`config.mk`:
```
export PLATFORM = asap7
export DESIGN_NAME = uart_rx_packet_ctrl
export DESIGN_NICKNAME = d
export VERILOG_FILES = /design/src/rtl/uart_rx_packet_ctrl.sv
export SDC_FILE = /design/constraint.sdc
export NUM_CORES = 1
export LEC_CHECK = 0
export ABC_CLOCK_PERIOD_IN_PS = 410
export BUFFER_PORTS_ARGS = -buffer_cell BUFx2_ASAP7_75t_R
export CELL_PAD_IN_SITES_DETAIL_PLACEMENT = 1
export CELL_PAD_IN_SITES_GLOBAL_PLACEMENT = 1
export CORE_ASPECT_RATIO = 0.7
export CORE_MARGIN = 1
export CORE_UTILIZATION = 47
export CORNER = TC
export CTS_BUF_LIST = BUFx16f_ASAP7_75t_R
export DETAILED_ROUTE_END_ITERATION = 16
export GPL_TIMING_DRIVEN = 0
export PLACE_DENSITY_LB_ADDON = 0.1
export SETUP_SLACK_MARGIN = 50.0
export SYNTH_ARGS = -nofsm -noshare
export SYNTH_HDL_FRONTEND = slang
export SYNTH_SLANG_ARGS = --single-unit
```
`constraint.sdc`:
```
# times in ps, capacitances in fF
create_clock -name clk -period 410 [get_ports clk]
set_input_delay 20.5 -clock clk [delete_from_list [all_inputs] [get_ports clk]]
set_output_delay 20.5 -clock clk [all_outputs]
set_load 3 [all_outputs]
```
`src/rtl/uart_rx_packet_ctrl.sv`:
```
`default_nettype none
// ============================================================================
// Module      : uart_rx_packet_ctrl
// Description : Acknowledges UART bytes, hunts for a sync byte, assembles a
//               fixed-length payload with XOR checksum and hands it off via
//               valid/ready. Aborts on line errors or inter-byte timeouts.
// Revision    : 1.0 - initial release
// ============================================================================
module uart_rx_packet_ctrl #(
    parameter logic [7:0] SYNC_BYTE = 8'hAA,
    parameter int         PKT_LEN   = 4,
    parameter int         TIMEOUT   = 20000
) (
    input  logic                   clk,
    input  logic                   rst_n,
    input  logic [7:0]             rx_data_i,
    input  logic                   rx_sent_i,
    input  logic [3:0]             rx_error_i,
    output logic                   rx_ack_o,
    output logic [8*PKT_LEN-1:0]   pkt_data_o,
    output logic                   pkt_valid_o,
    input  logic                   pkt_ready_i,
    output logic                   crc_err_o,
    output logic                   timeout_err_o,
    output logic                   frame_err_o,
    output logic [7:0]             drop_cnt_o
);

    localparam int c_idx_w = (PKT_LEN > 1) ? $clog2(PKT_LEN) : 1;
    localparam int c_tmr_w = $clog2(TIMEOUT);
    localparam logic [c_idx_w-1:0] c_last_idx = c_idx_w'(PKT_LEN - 1);
    localparam logic [c_tmr_w-1:0] c_tmr_last = c_tmr_w'(TIMEOUT - 1);

    typedef enum logic [1:0] {
        S_HUNT    = 2'd0,
        S_PAYLOAD = 2'd1,
        S_CHECK   = 2'd2,
        S_HOLD    = 2'd3
    } state_t;

    state_t                  state_q, state_d;
    logic [c_idx_w-1:0]      idx_q, idx_d;
    logic [c_tmr_w-1:0]      timer_q, timer_d;
    logic [7:0]              csum_q, csum_d;
    logic [8*PKT_LEN-1:0]    pkt_q, pkt_d;
    logic                    valid_q, valid_d;
    logic                    ack_q, ack_d;
    logic                    ack_pend_q, ack_pend_d;
    logic                    crc_q, crc_d;
    logic                    tout_q, tout_d;
    logic                    frame_q, frame_d;
    logic [7:0]              drop_q, drop_d;

    logic                    w_in_pkt;
    logic                    w_frame;
    logic                    w_take;
    logic                    w_drop;

    // A line error mid-packet pre-empts the byte; the byte stays pending and is
    // consumed later from HUNT.
    assign w_in_pkt = (state_q == S_PAYLOAD) || (state_q == S_CHECK);
    assign w_frame  = w_in_pkt && (rx_error_i != 4'd0);
    assign w_take   = rx_sent_i && (state_q != S_HOLD) && !ack_pend_q && !w_frame;

    always_comb begin
        state_d    = state_q;
        idx_d      = idx_q;
        timer_d    = timer_q;
        csum_d     = csum_q;
        pkt_d      = pkt_q;
        valid_d    = valid_q;
        crc_d      = 1'b0;
        tout_d     = 1'b0;
        frame_d    = 1'b0;
        w_drop     = 1'b0;
        ack_d      = w_take;
        ack_pend_d = ack_pend_q;

        if (w_take) begin
            ack_pend_d = 1'b1;
        end else if (!rx_sent_i) begin
            ack_pend_d = 1'b0;
        end

        case (state_q)
            S_HUNT: begin
                if (w_take && (rx_data_i == SYNC_BYTE)) begin
                    state_d = S_PAYLOAD;
                    idx_d   = '0;
                    csum_d  = 8'd0;
                    timer_d = '0;
                end
            end
            S_PAYLOAD, S_CHECK: begin
                if (w_frame) begin
                    frame_d = 1'b1;
                    w_drop  = 1'b1;
                    state_d = S_HUNT;
                    timer_d = '0;
                end else if (w_take) begin
                    timer_d = '0;
                    if (state_q == S_PAYLOAD) begin
                        for (int i = 0; i < PKT_LEN; i++) begin
                            if (idx_q == c_idx_w'(i)) begin
                                pkt_d[i*8 +: 8] = rx_data_i;
                            end
                        end
                        csum_d = csum_q ^ rx_data_i;
                        if (idx_q == c_last_idx) begin
                            state_d = S_CHECK;
                        end else begin
                            idx_d = idx_q + c_idx_w'(1);
                        end
                    end else if (rx_data_i == csum_q) begin
                        state_d = S_HOLD;
                        valid_d = 1'b1;
                    end else begin
                        crc_d   = 1'b1;
                        w_drop  = 1'b1;
                        state_d = S_HUNT;
                    end
                end else if (timer_q == c_tmr_last) begin
                    tout_d  = 1'b1;
                    w_drop  = 1'b1;
                    state_d = S_HUNT;
                    timer_d = '0;
                end else begin
                    timer_d = timer_q + c_tmr_w'(1);
                end
            end
            S_HOLD: begin
                if (pkt_ready_i) begin
                    valid_d = 1'b0;
                    state_d = S_HUNT;
                end
            end
            default: begin
                state_d = S_HUNT;
            end
        endcase

        drop_d = (w_drop && (drop_q != 8'hFF)) ? drop_q + 8'd1 : drop_q;
    end

    always_ff @(posedge clk or negedge rst_n) begin
        if (!rst_n) begin
            state_q    <= S_HUNT;
            idx_q      <= '0;
            timer_q    <= '0;
            csum_q     <= 8'd0;
            pkt_q      <= '0;
            valid_q    <= 1'b0;
            ack_q      <= 1'b0;
            ack_pend_q <= 1'b0;
            crc_q      <= 1'b0;
            tout_q     <= 1'b0;
            frame_q    <= 1'b0;
            drop_q     <= 8'd0;
        end else begin
            state_q    <= state_d;
            idx_q      <= idx_d;
            timer_q    <= timer_d;
            csum_q     <= csum_d;
            pkt_q      <= pkt_d;
            valid_q    <= valid_d;
            ack_q      <= ack_d;
            ack_pend_q <= ack_pend_d;
            crc_q      <= crc_d;
            tout_q     <= tout_d;
            frame_q    <= frame_d;
            drop_q     <= drop_d;
        end
    end

    assign rx_ack_o      = ack_q;
    assign pkt_data_o    = pkt_q;
    assign pkt_valid_o   = valid_q;
    assign crc_err_o     = crc_q;
    assign timeout_err_o = tout_q;
    assign frame_err_o   = frame_q;
    assign drop_cnt_o    = drop_q;

endmodule
`default_nettype wire
```
==> results of run 1 <==
[sequential cells by signal, indices dropped and copies added (netlist names)]
name,cells
rx_ack_o,1
ack_pend_q,1
timeout_err_o,1
pkt_valid_o,1
pkt_data_o,32
idx_q,2
state_q,2
csum_q,8
crc_err_o,1
timer_q,15
frame_err_o,1
drop_cnt_o,8
[synth_stat cells (all sizes together)]
cell	count	area, sq um
DFFASRHQN	73	27.7
INV	59	2.58
NAND2	45	3.99
OA21	43	4.39
BUF	24	2.23
NOR2	17	1.55
OR3	17	1.49
OR4	16	1.66
XNOR2	13	2.19
AND3	12	1.05
AO21	12	1.05
OAI21	9	1.05
OAI22	9	1.31
OR5	7	0.831
AND2	6	0.525
OR2	4	0.350
AOI22	3	0.437
OA211	3	0.350
XOR2	3	0.481
AND5	2	0.233
NOR3	2	0.321
AND4	1	0.102
AOI211	1	0.175
AOI21	1	0.117
TIEHI	1	0.0437
[cells by family (layout without fill, tap and decap cells)]
logic type	after synthesis	after routing	synth area share
and+or+nand+nor	129	129	0.215
buffers and inverters	83	162	0.0856
xor gates and xnor gates	16	16	0.0475
DFF	73	73	0.493
AOI/OAI and AO/OA	81	81	0.158
other	1	73	0.000779
[what timing repair did]
action	4_1_cts	5_1_grt
setup buffers	0	1
setup endpoints to repair	0	1
hold buffers	7	0
hold endpoints to repair	17	0
[metal layers]
layer | vias to the layer above | global-route usage | part of all wire
M1 | 1466 | - | -
M2 | 2267 | 0.218 | 0.44
M3 | 191 | 0.170 | 0.47
M4 | 37 | 0.0249 | 0.068
M5 | 0 | 0.0191 | 0.019
M6 | 0 | 0 | 0
M7 | - | 0 | 0
[critical path: stages (launching register included)]
cell	delay (ps)
DFFASRHQNx1_ASAP7_75t_R	74
XNOR2x1_ASAP7_75t_R	30
OR4x1_ASAP7_75t_R	39
OR5x1_ASAP7_75t_R	52
AOI211x1_ASAP7_75t_R	59
OR5x1_ASAP7_75t_R	46
XNOR2x1_ASAP7_75t_R	22
[stage by stage]
step | util | instance area [sq um]
2_1_floorplan | - | 59.3
3_3_place_gp | 0.561 | 65.0
3_5_place_dp | 0.568 | 65.9
4_1_cts | 0.601 | 69.7
5_1_grt | 0.602 | 69.8
6_report | 0.602 | 69.8
[path summary, 6_finish.rpt]
path | startpoint | endpoint | depth (start not counted)
max in group asynchronous | rst_n | timeout_err_o | 5
setup reg to reg | csum_q[0] | drop_cnt_o[3] | 6
min in group clk | pkt_ready_i | pkt_valid_o | 3
hold reg to reg | drop_cnt_o[6] | drop_cnt_o[6] | 1
hold / removal | rst_n | pkt_data_o[22] | 3
setup / recovery | csum_q[0] | drop_cnt_o[3] | 6
[area by class of cell]
type / count / area, sq um
timing repair buffer: 63 / 5.23
inverter: 59 / 2.58
sequential: 73 / 27.7
clock buffer: 9 / 2.89
tap: 66 / 1.92
fill: 855 / 46.2
buffer: 24 / 2.23
multi-input combinational: 226 / 23.6
clock inverter: 7 / 0.394
tie: 73 / 3.19
[cells in the final DEF, fill, tap and decap left out, drive strengths merged]
master,n
OA211,3
XNOR2,13
TIEHI,73
DFFASRHQN,73
OR2,4
XOR2,3
OR4,16
NOR3,2
OAI21,9
AND3,12
AND2,6
AOI21,1
OR3,17
OA21,43
OAI22,9
NOR2,17
AOI211,1
NAND2,45
BUF,96
INV,66
AOI22,3
AND5,2
AO21,12
AND4,1
OR5,7
[power by group through the flow]
stage          clock (mW)  combinational, mW  sequential, mW
3_5_place_dp            0              0.323           0.318
4_1_cts             0.245              0.326           0.316
5_1_grt             0.253              0.345           0.320
6_report            0.243              0.329           0.315
3_3_place_gp            0              0.317           0.317
2_1_floorplan           0              0.258           0.311
==> impl_summary.log, run 1 <==
INFO  metric status = complete, no violations
INFO  metric grt_setup_unrepaired = no
INFO  metric final_min_period_over_clock_period = 0.849
INFO  metric power.internal = 0.569 mW
INFO  metric initial_utilization = 0.484
INFO  metric pin_count_of_the_biggest_net_entering_global_routing = 24
INFO  metric grt_overflow = 0
INFO  metric final_cell_count_no_fill = 600
INFO  metric finalWorstSetupSlack = 61.9 ps
INFO  metric cts_buffers = 9
INFO  metric m3_wirelength = 547 microns
INFO  metric slew-limit-headroom = 0.652
INFO  metric min_period = 348 ps
INFO  metric io-pin-count = 61
INFO  metric holdCritPathClass = input port to async pin
INFO  metric synth.yosys.seq_area_share = 0.493
INFO  metric setup_total_negative_slack = 0 ps
INFO  metric fin_hold_ws = 1.37 ps
INFO  metric maxClockFrequency = 2.87 GHz
INFO  metric ctsLongestPathBuffers = 2
INFO  metric first_pass_grt_wire_length = 1.90 mm
INFO  metric clk_root_buffer_cell = BUFx16f_ASAP7_75t_R
INFO  metric p_switching = 0.318 mW
INFO  metric cts_htree_levels = 3
INFO  metric track_usage = 0.0884
INFO  metric number_of_global_route_vias_before_repair = 3,774
INFO  metric powerDensity = 12,700 mW/mm^2
INFO  metric maximum_fanout_along_the_worst_path = 8
INFO  metric timing_worst_setup_path_type = flop to flop
INFO  metric synth.ff_latch_count = 73
INFO  metric detail_route.iter0.violations = 105
INFO  metric routedWlPerCell = 1.95 microns
INFO  metric route.final.wire_length = 1.17 mm
INFO  metric critPathLaunchType = flop
INFO  metric p_clk_frac = 0.274
INFO  metric routed-via-count = 3,961
INFO  metric area_delta_synth_final = 24.2%
INFO  metric layout-drive-gt1-share = 0.320
INFO  metric synth.yosys.warnings = 1
INFO  metric chipHeight = 11.1 microns
INFO  metric drtAntennaViolNets = 0
INFO  metric post_drt_via_cell_ratio = 6.60
INFO  metric vdd_ir_drop_max = 0.00400 V
INFO  metric power_share_of_the_combinational_group = 0.371
INFO  metric synth.cell_area = 56.2 sq um
INFO  metric detailedPlace.worstSlack = 54.9 ps
INFO  metric placementRows = 33
INFO  metric tightest_slew = 112 ps
INFO  metric synth_area_per_cell = 0.147 sq um
INFO  metric postCtsResizedCells = 0
INFO  metric leak_pwr = 56.1 nW
INFO  metric r2r_slack = 62 ps
INFO  metric drtPass1Iterations = 4
INFO  metric power.switching_fraction = 0.358
INFO  metric p_total = 0.887 mW
INFO  metric worst-endpoint-arrival = 375 ps
INFO  metric fp.dieW = 15.1 microns
INFO  metric die-area = 168 sq um
INFO  metric fin_nets = 545
INFO  metric post-route-drc-count = 0
INFO  metric estimated_wirelength_of_the_detail_placed_design = 869 microns
INFO  metric placed_cells_incl_taps = 576
INFO  metric core_area = 116 sq um
INFO  metric end_kind = flop
INFO  metric clkSinkCount = 73
INFO  metric finalSetupViolCount = 0
INFO  metric gp_congestion = 0.534
INFO  metric clock-skew-final = 4.02 ps
INFO  metric finalHoldViolations = 0
INFO  metric synth_cell_types = 33
INFO  metric m2Wirelength = 517 microns
INFO  metric tritoncts = built
INFO  metric wl_m4 = 80 microns
INFO  metric critPathRequiredTime = 437 ps
INFO  metric diodes = 0
INFO  metric timing_max_transition_violations_final = 0
INFO  metric clkTransAtPathRegs = 11 ps
INFO  metric io_buffer_count = 52
INFO  metric timing.max_cap.violations = 0
INFO  metric clock_latency = 48 ps
INFO  metric synthCells = 383
INFO  metric seqPwrFrac = 0.355
No activity file was read; power rests on OpenSTA's default activity.
==> inputs of run 2 (changes only) <==
ABC_AREA = 1   (was unset)
ABC_CLOCK_PERIOD_IN_PS = 320   (was 410)
CORE_UTILIZATION = 43   (was 47)
clock period = 320 ps   (was 410 ps; I/O delays follow)
==> run 2 against run 1 <==
  * Non-clock buffer count rose by 55
  * Global-route usage shrank 0.55 points
  * Largest power group unchanged
  * Final cell count up 21%
  * Die area grew 18%
  * Utilization grew 0.99 points
  * Sequential share of layout area is 7.1 points lower
  * Critical path depth rose by 3
==> impl_summary.log, run 2 <==
INFO  metric critPathRequiredTime = 345 ps
INFO  metric fp.dieW = 16.4 microns
INFO  metric largest_register_ffs = 32
INFO  metric synth_largest_type_area_fraction = 0.445
INFO  metric placed_cell_area = 72.3 sq um
INFO  metric tightest_slew = 86.7 ps
INFO  metric layout-drive-gt1-share = 0.368
INFO  metric largest_family_of_logic_cells_by_synthesized_area = simple AND/OR/NAND/NOR gates
INFO  metric slew-limit-headroom = 0.729
INFO  metric critical_path.slowest_cell = DFFASRHQNx1_ASAP7_75t_R
INFO  metric cts_buffers = 9
INFO  metric synthDominantAreaCellType = DFFASRHQNx1_ASAP7_75t_R
INFO  metric number_of_global_route_vias_before_repair = 4,300
INFO  metric synthCells = 438
INFO  metric layout_commonest_cell = INVx1_ASAP7_75t_R
INFO  metric synthArstFlopShare = 1.00
INFO  metric status = complete, no violations
INFO  metric clock_latency = 48 ps
INFO  metric chipHeight = 12.1 microns
INFO  metric drtPass1Iterations = 4
INFO  metric gp_congestion = 0.534
INFO  metric maximum_fanout_along_the_worst_path = 7
INFO  metric yosys-top-cells-count = 77 x INVx1_ASAP7_75t_R, 73 x DFFASRHQNx1_ASAP7_75t_R, 73 x NAND2x1_ASAP7_75t_R, 45 x OAI21x1_ASAP7_75t_R, 42 x NOR2x1_ASAP7_75t_R
INFO  metric post-route-drc-count = 0
INFO  metric holdCritPathClass = input port to flop
INFO  metric track_usage = 0.0829
INFO  metric synthMostInstantiatedCell = INVx1_ASAP7_75t_R
INFO  metric r2r_slack = 22 ps
INFO  metric first_pass_grt_wire_length = 2.10 mm
INFO  metric seqPwrFrac = 0.271
INFO  metric core_area = 139 sq um
INFO  metric end_point_of_the_critical_path = timer_q[8]
INFO  metric grt_overflow = 0
INFO  metric critPathLaunchType = flop
INFO  metric min_period = 298 ps
INFO  metric worst-path-stages = 9
INFO  metric io_buffer_count = 56
INFO  metric power_share_of_the_combinational_group = 0.430
INFO  metric timing_max_transition_violations_final = 0
INFO  metric synth_compound_gate_area_share = 0.164
INFO  metric route.final.wire_length = 1.35 mm
INFO  metric routed-via-count = 4,421
INFO  metric layout.area.seq = 27.7 sq um
INFO  metric finalHoldViolations = 0
INFO  metric worst-endpoint-arrival = 322 ps
INFO  metric mostFrequentLayoutCells = 77 x INVx1_ASAP7_75t_R, 73 x DFFASRHQNx1_ASAP7_75t_R, 73 x TIEHIx1_ASAP7_75t_R
INFO  metric yosys-top-cells-area = DFFASRHQNx1_ASAP7_75t_R 44%, NAND2x1_ASAP7_75t_R 10%, OAI21x1_ASAP7_75t_R 8.4%
INFO  metric detail_route.iter0.violations = 80
INFO  metric multi_input_gate_area_in_the_final_layout = 31.1 sq um
INFO  metric timing.critical_path.cells = NOR2x2, NOR2x2, INVx1, NOR2x1, AND2x2, NAND2x1, BUFx6f, BUFx3, OAI22x1
INFO  metric worst_setup_path_startpoint = state_q[0]
INFO  metric tritoncts = built
INFO  metric synth_cell_types = 30
INFO  metric worst_path_largest_cell_delay = 74 ps
INFO  metric yosys.area_share.simple = 0.226
INFO  metric final_min_period_over_clock_period = 0.931
INFO  metric crit_family = simple AND/OR/NAND/NOR gates
INFO  metric post_drt_via_cell_ratio = 6.10
INFO  metric xor_xnor_share_of_the_synthesized_area = 0.0825
INFO  metric critical_r2r_launch = state_q[0]
INFO  metric critPathBufInv = 3
INFO  metric io-pin-count = 61
INFO  metric critical_path.most_common_cell = NOR2x2_ASAP7_75t_R
INFO  metric vdd_ir_drop_max = 0.00394 V
INFO  metric end_kind = flop
INFO  metric synth-main-ff-cell = DFFASRHQNx1_ASAP7_75t_R
INFO  metric powerDensity = 12,300 mW/mm^2
INFO  metric fin_hold_ws = 4.68 ps
INFO  metric clkSinkCount = 73
INFO  metric synth.ff_latch_count = 73
INFO  metric cts_htree_levels = 3
INFO  metric ctsLongestPathBuffers = 2
INFO  metric drtAntennaViolNets = 0
INFO  metric synth.cell_area = 62.2 sq um
INFO  metric finalSetupViolCount = 0
INFO  metric final.fill_count = 1,004
INFO  metric area_delta_synth_final = 36.7%
INFO  metric synth_area_per_cell = 0.142 sq um
INFO  metric power.switching_fraction = 0.376
INFO  metric diodes = 0
INFO  metric die-area = 198 sq um
INFO  metric timing.max_cap.violations = 0
INFO  metric clk_root_buffer_cell = BUFx16f_ASAP7_75t_R
INFO  metric placementRows = 36
INFO  metric postLayoutCellArea = 85.1 sq um
INFO  metric initial_utilization = 0.447
INFO  metric worst_r2r_endpoint = timer_q[8]
INFO  metric clkTransAtPathRegs = 11 ps
INFO  metric ff2ff_path_depth = 9
INFO  metric power.internal = 0.653 mW
INFO  metric p_clk_frac = 0.299
INFO  metric leak_pwr = 77.3 nW
INFO  metric p_switching = 0.393 mW
INFO  metric grt_setup_unrepaired = yes
INFO  metric synth.yosys.warnings = 1
INFO  metric synth_adder_area_share = 0
INFO  metric maxClockFrequency = 3.36 GHz
INFO  metric clock-skew-final = 4.49 ps
INFO  metric routedWlPerCell = 1.86 microns
INFO  metric pin_count_of_the_biggest_net_entering_global_routing = 29
INFO  metric fin_nets = 664
INFO  metric synth.yosys.seq_area_share = 0.445
INFO  metric estimated_wirelength_of_the_detail_placed_design = 941 microns
INFO  metric timing_worst_setup_path_type = flop to flop
run 2: timing repair:
action	CTS	global route
hold endpoints to repair	22	0
endpoints found under the setup margin	67	66
pin swaps	16	22
hold buffers	6	0
setup buffers	40	19
resized for setup	27	45
cloned	2	2
run 2: how the worst min path moves through the flow:
stage | endpoint | cells after the start | startpoint
detailed placement | pkt_data_o[21] | 1 | rst_n
finish | pkt_data_o[5] | 3 | rx_data_i[5]
global placement | ack_pend_q | 2 | rx_sent_i
floorplan | ack_pend_q | 0 | rst_n
CTS | pkt_data_o[5] | 3 | rx_data_i[5]
global route | pkt_data_o[7] | 3 | rx_data_i[7]
run 2: power groups by stage:
stage                     Sequential [mW]  Combinational [mW]  Clock (mW)
final                               0.283               0.450       0.313
after global routing                0.286               0.471       0.325
after CTS                           0.282               0.413       0.315
after detailed placement            0.288               0.337           0
after global placement              0.287               0.330           0
after floorplan                     0.284               0.266           0
run 2: per-layer routing:
metal / global-route usage / vias up / wire, microns
M6: 0 / 0 / 0
M7: 0 / - / 0
M2: 0.201 / 2500 / 568
M4: 0.0266 / 45 / 84
M3: 0.157 / 178 / 660
M1: - / 1698 / -
M5: 0.0239 / 0 / 38
run 2: final cells by class:
type | instances | share of cell area
Buffer | 15 | 0.0249
Clock buffer | 9 | 0.0339
Clock inverter | 7 | 0.00429
Inverter | 80 | 0.0439
Multi-Input combinational cell | 269 | 0.366
Sequential cell | 73 | 0.325
Tap cell | 72 | 0.0247
Tie cell | 73 | 0.0375
Timing Repair Buffer | 127 | 0.140
run 2: per-stage QoR:
step                      power [mW]  setup WS, ps  std cells  utilization  TNS [ps]
after floorplan                0.550          13.8        510            -         0
after global placement         0.617         -10.6        638        0.515      -122
after detailed placement       0.625         -13.0        640        0.520      -158
after CTS                       1.01          27.2        704        0.581         0
after global routing            1.08          12.5        725        0.612         0
final                           1.05          22.2        725        0.612         0
run 2: logic make-up after synthesis:
group,count (synthesis)
AND/OR/NAND/NOR,152
buffers and inverters,95
XOR/XNOR,32
other,1
flip-flops,73
AO/OA/AOI/OAI,85
run 2: worst reg2reg max path, delay by kind of cell, from the launching register on:
family / cells / stage delay, ps
and+or+nand+nor: 5 / 110
DFF: 1 / 74
AOI/OAI and AO/OA: 1 / 20
buffers and inverters: 3 / 71
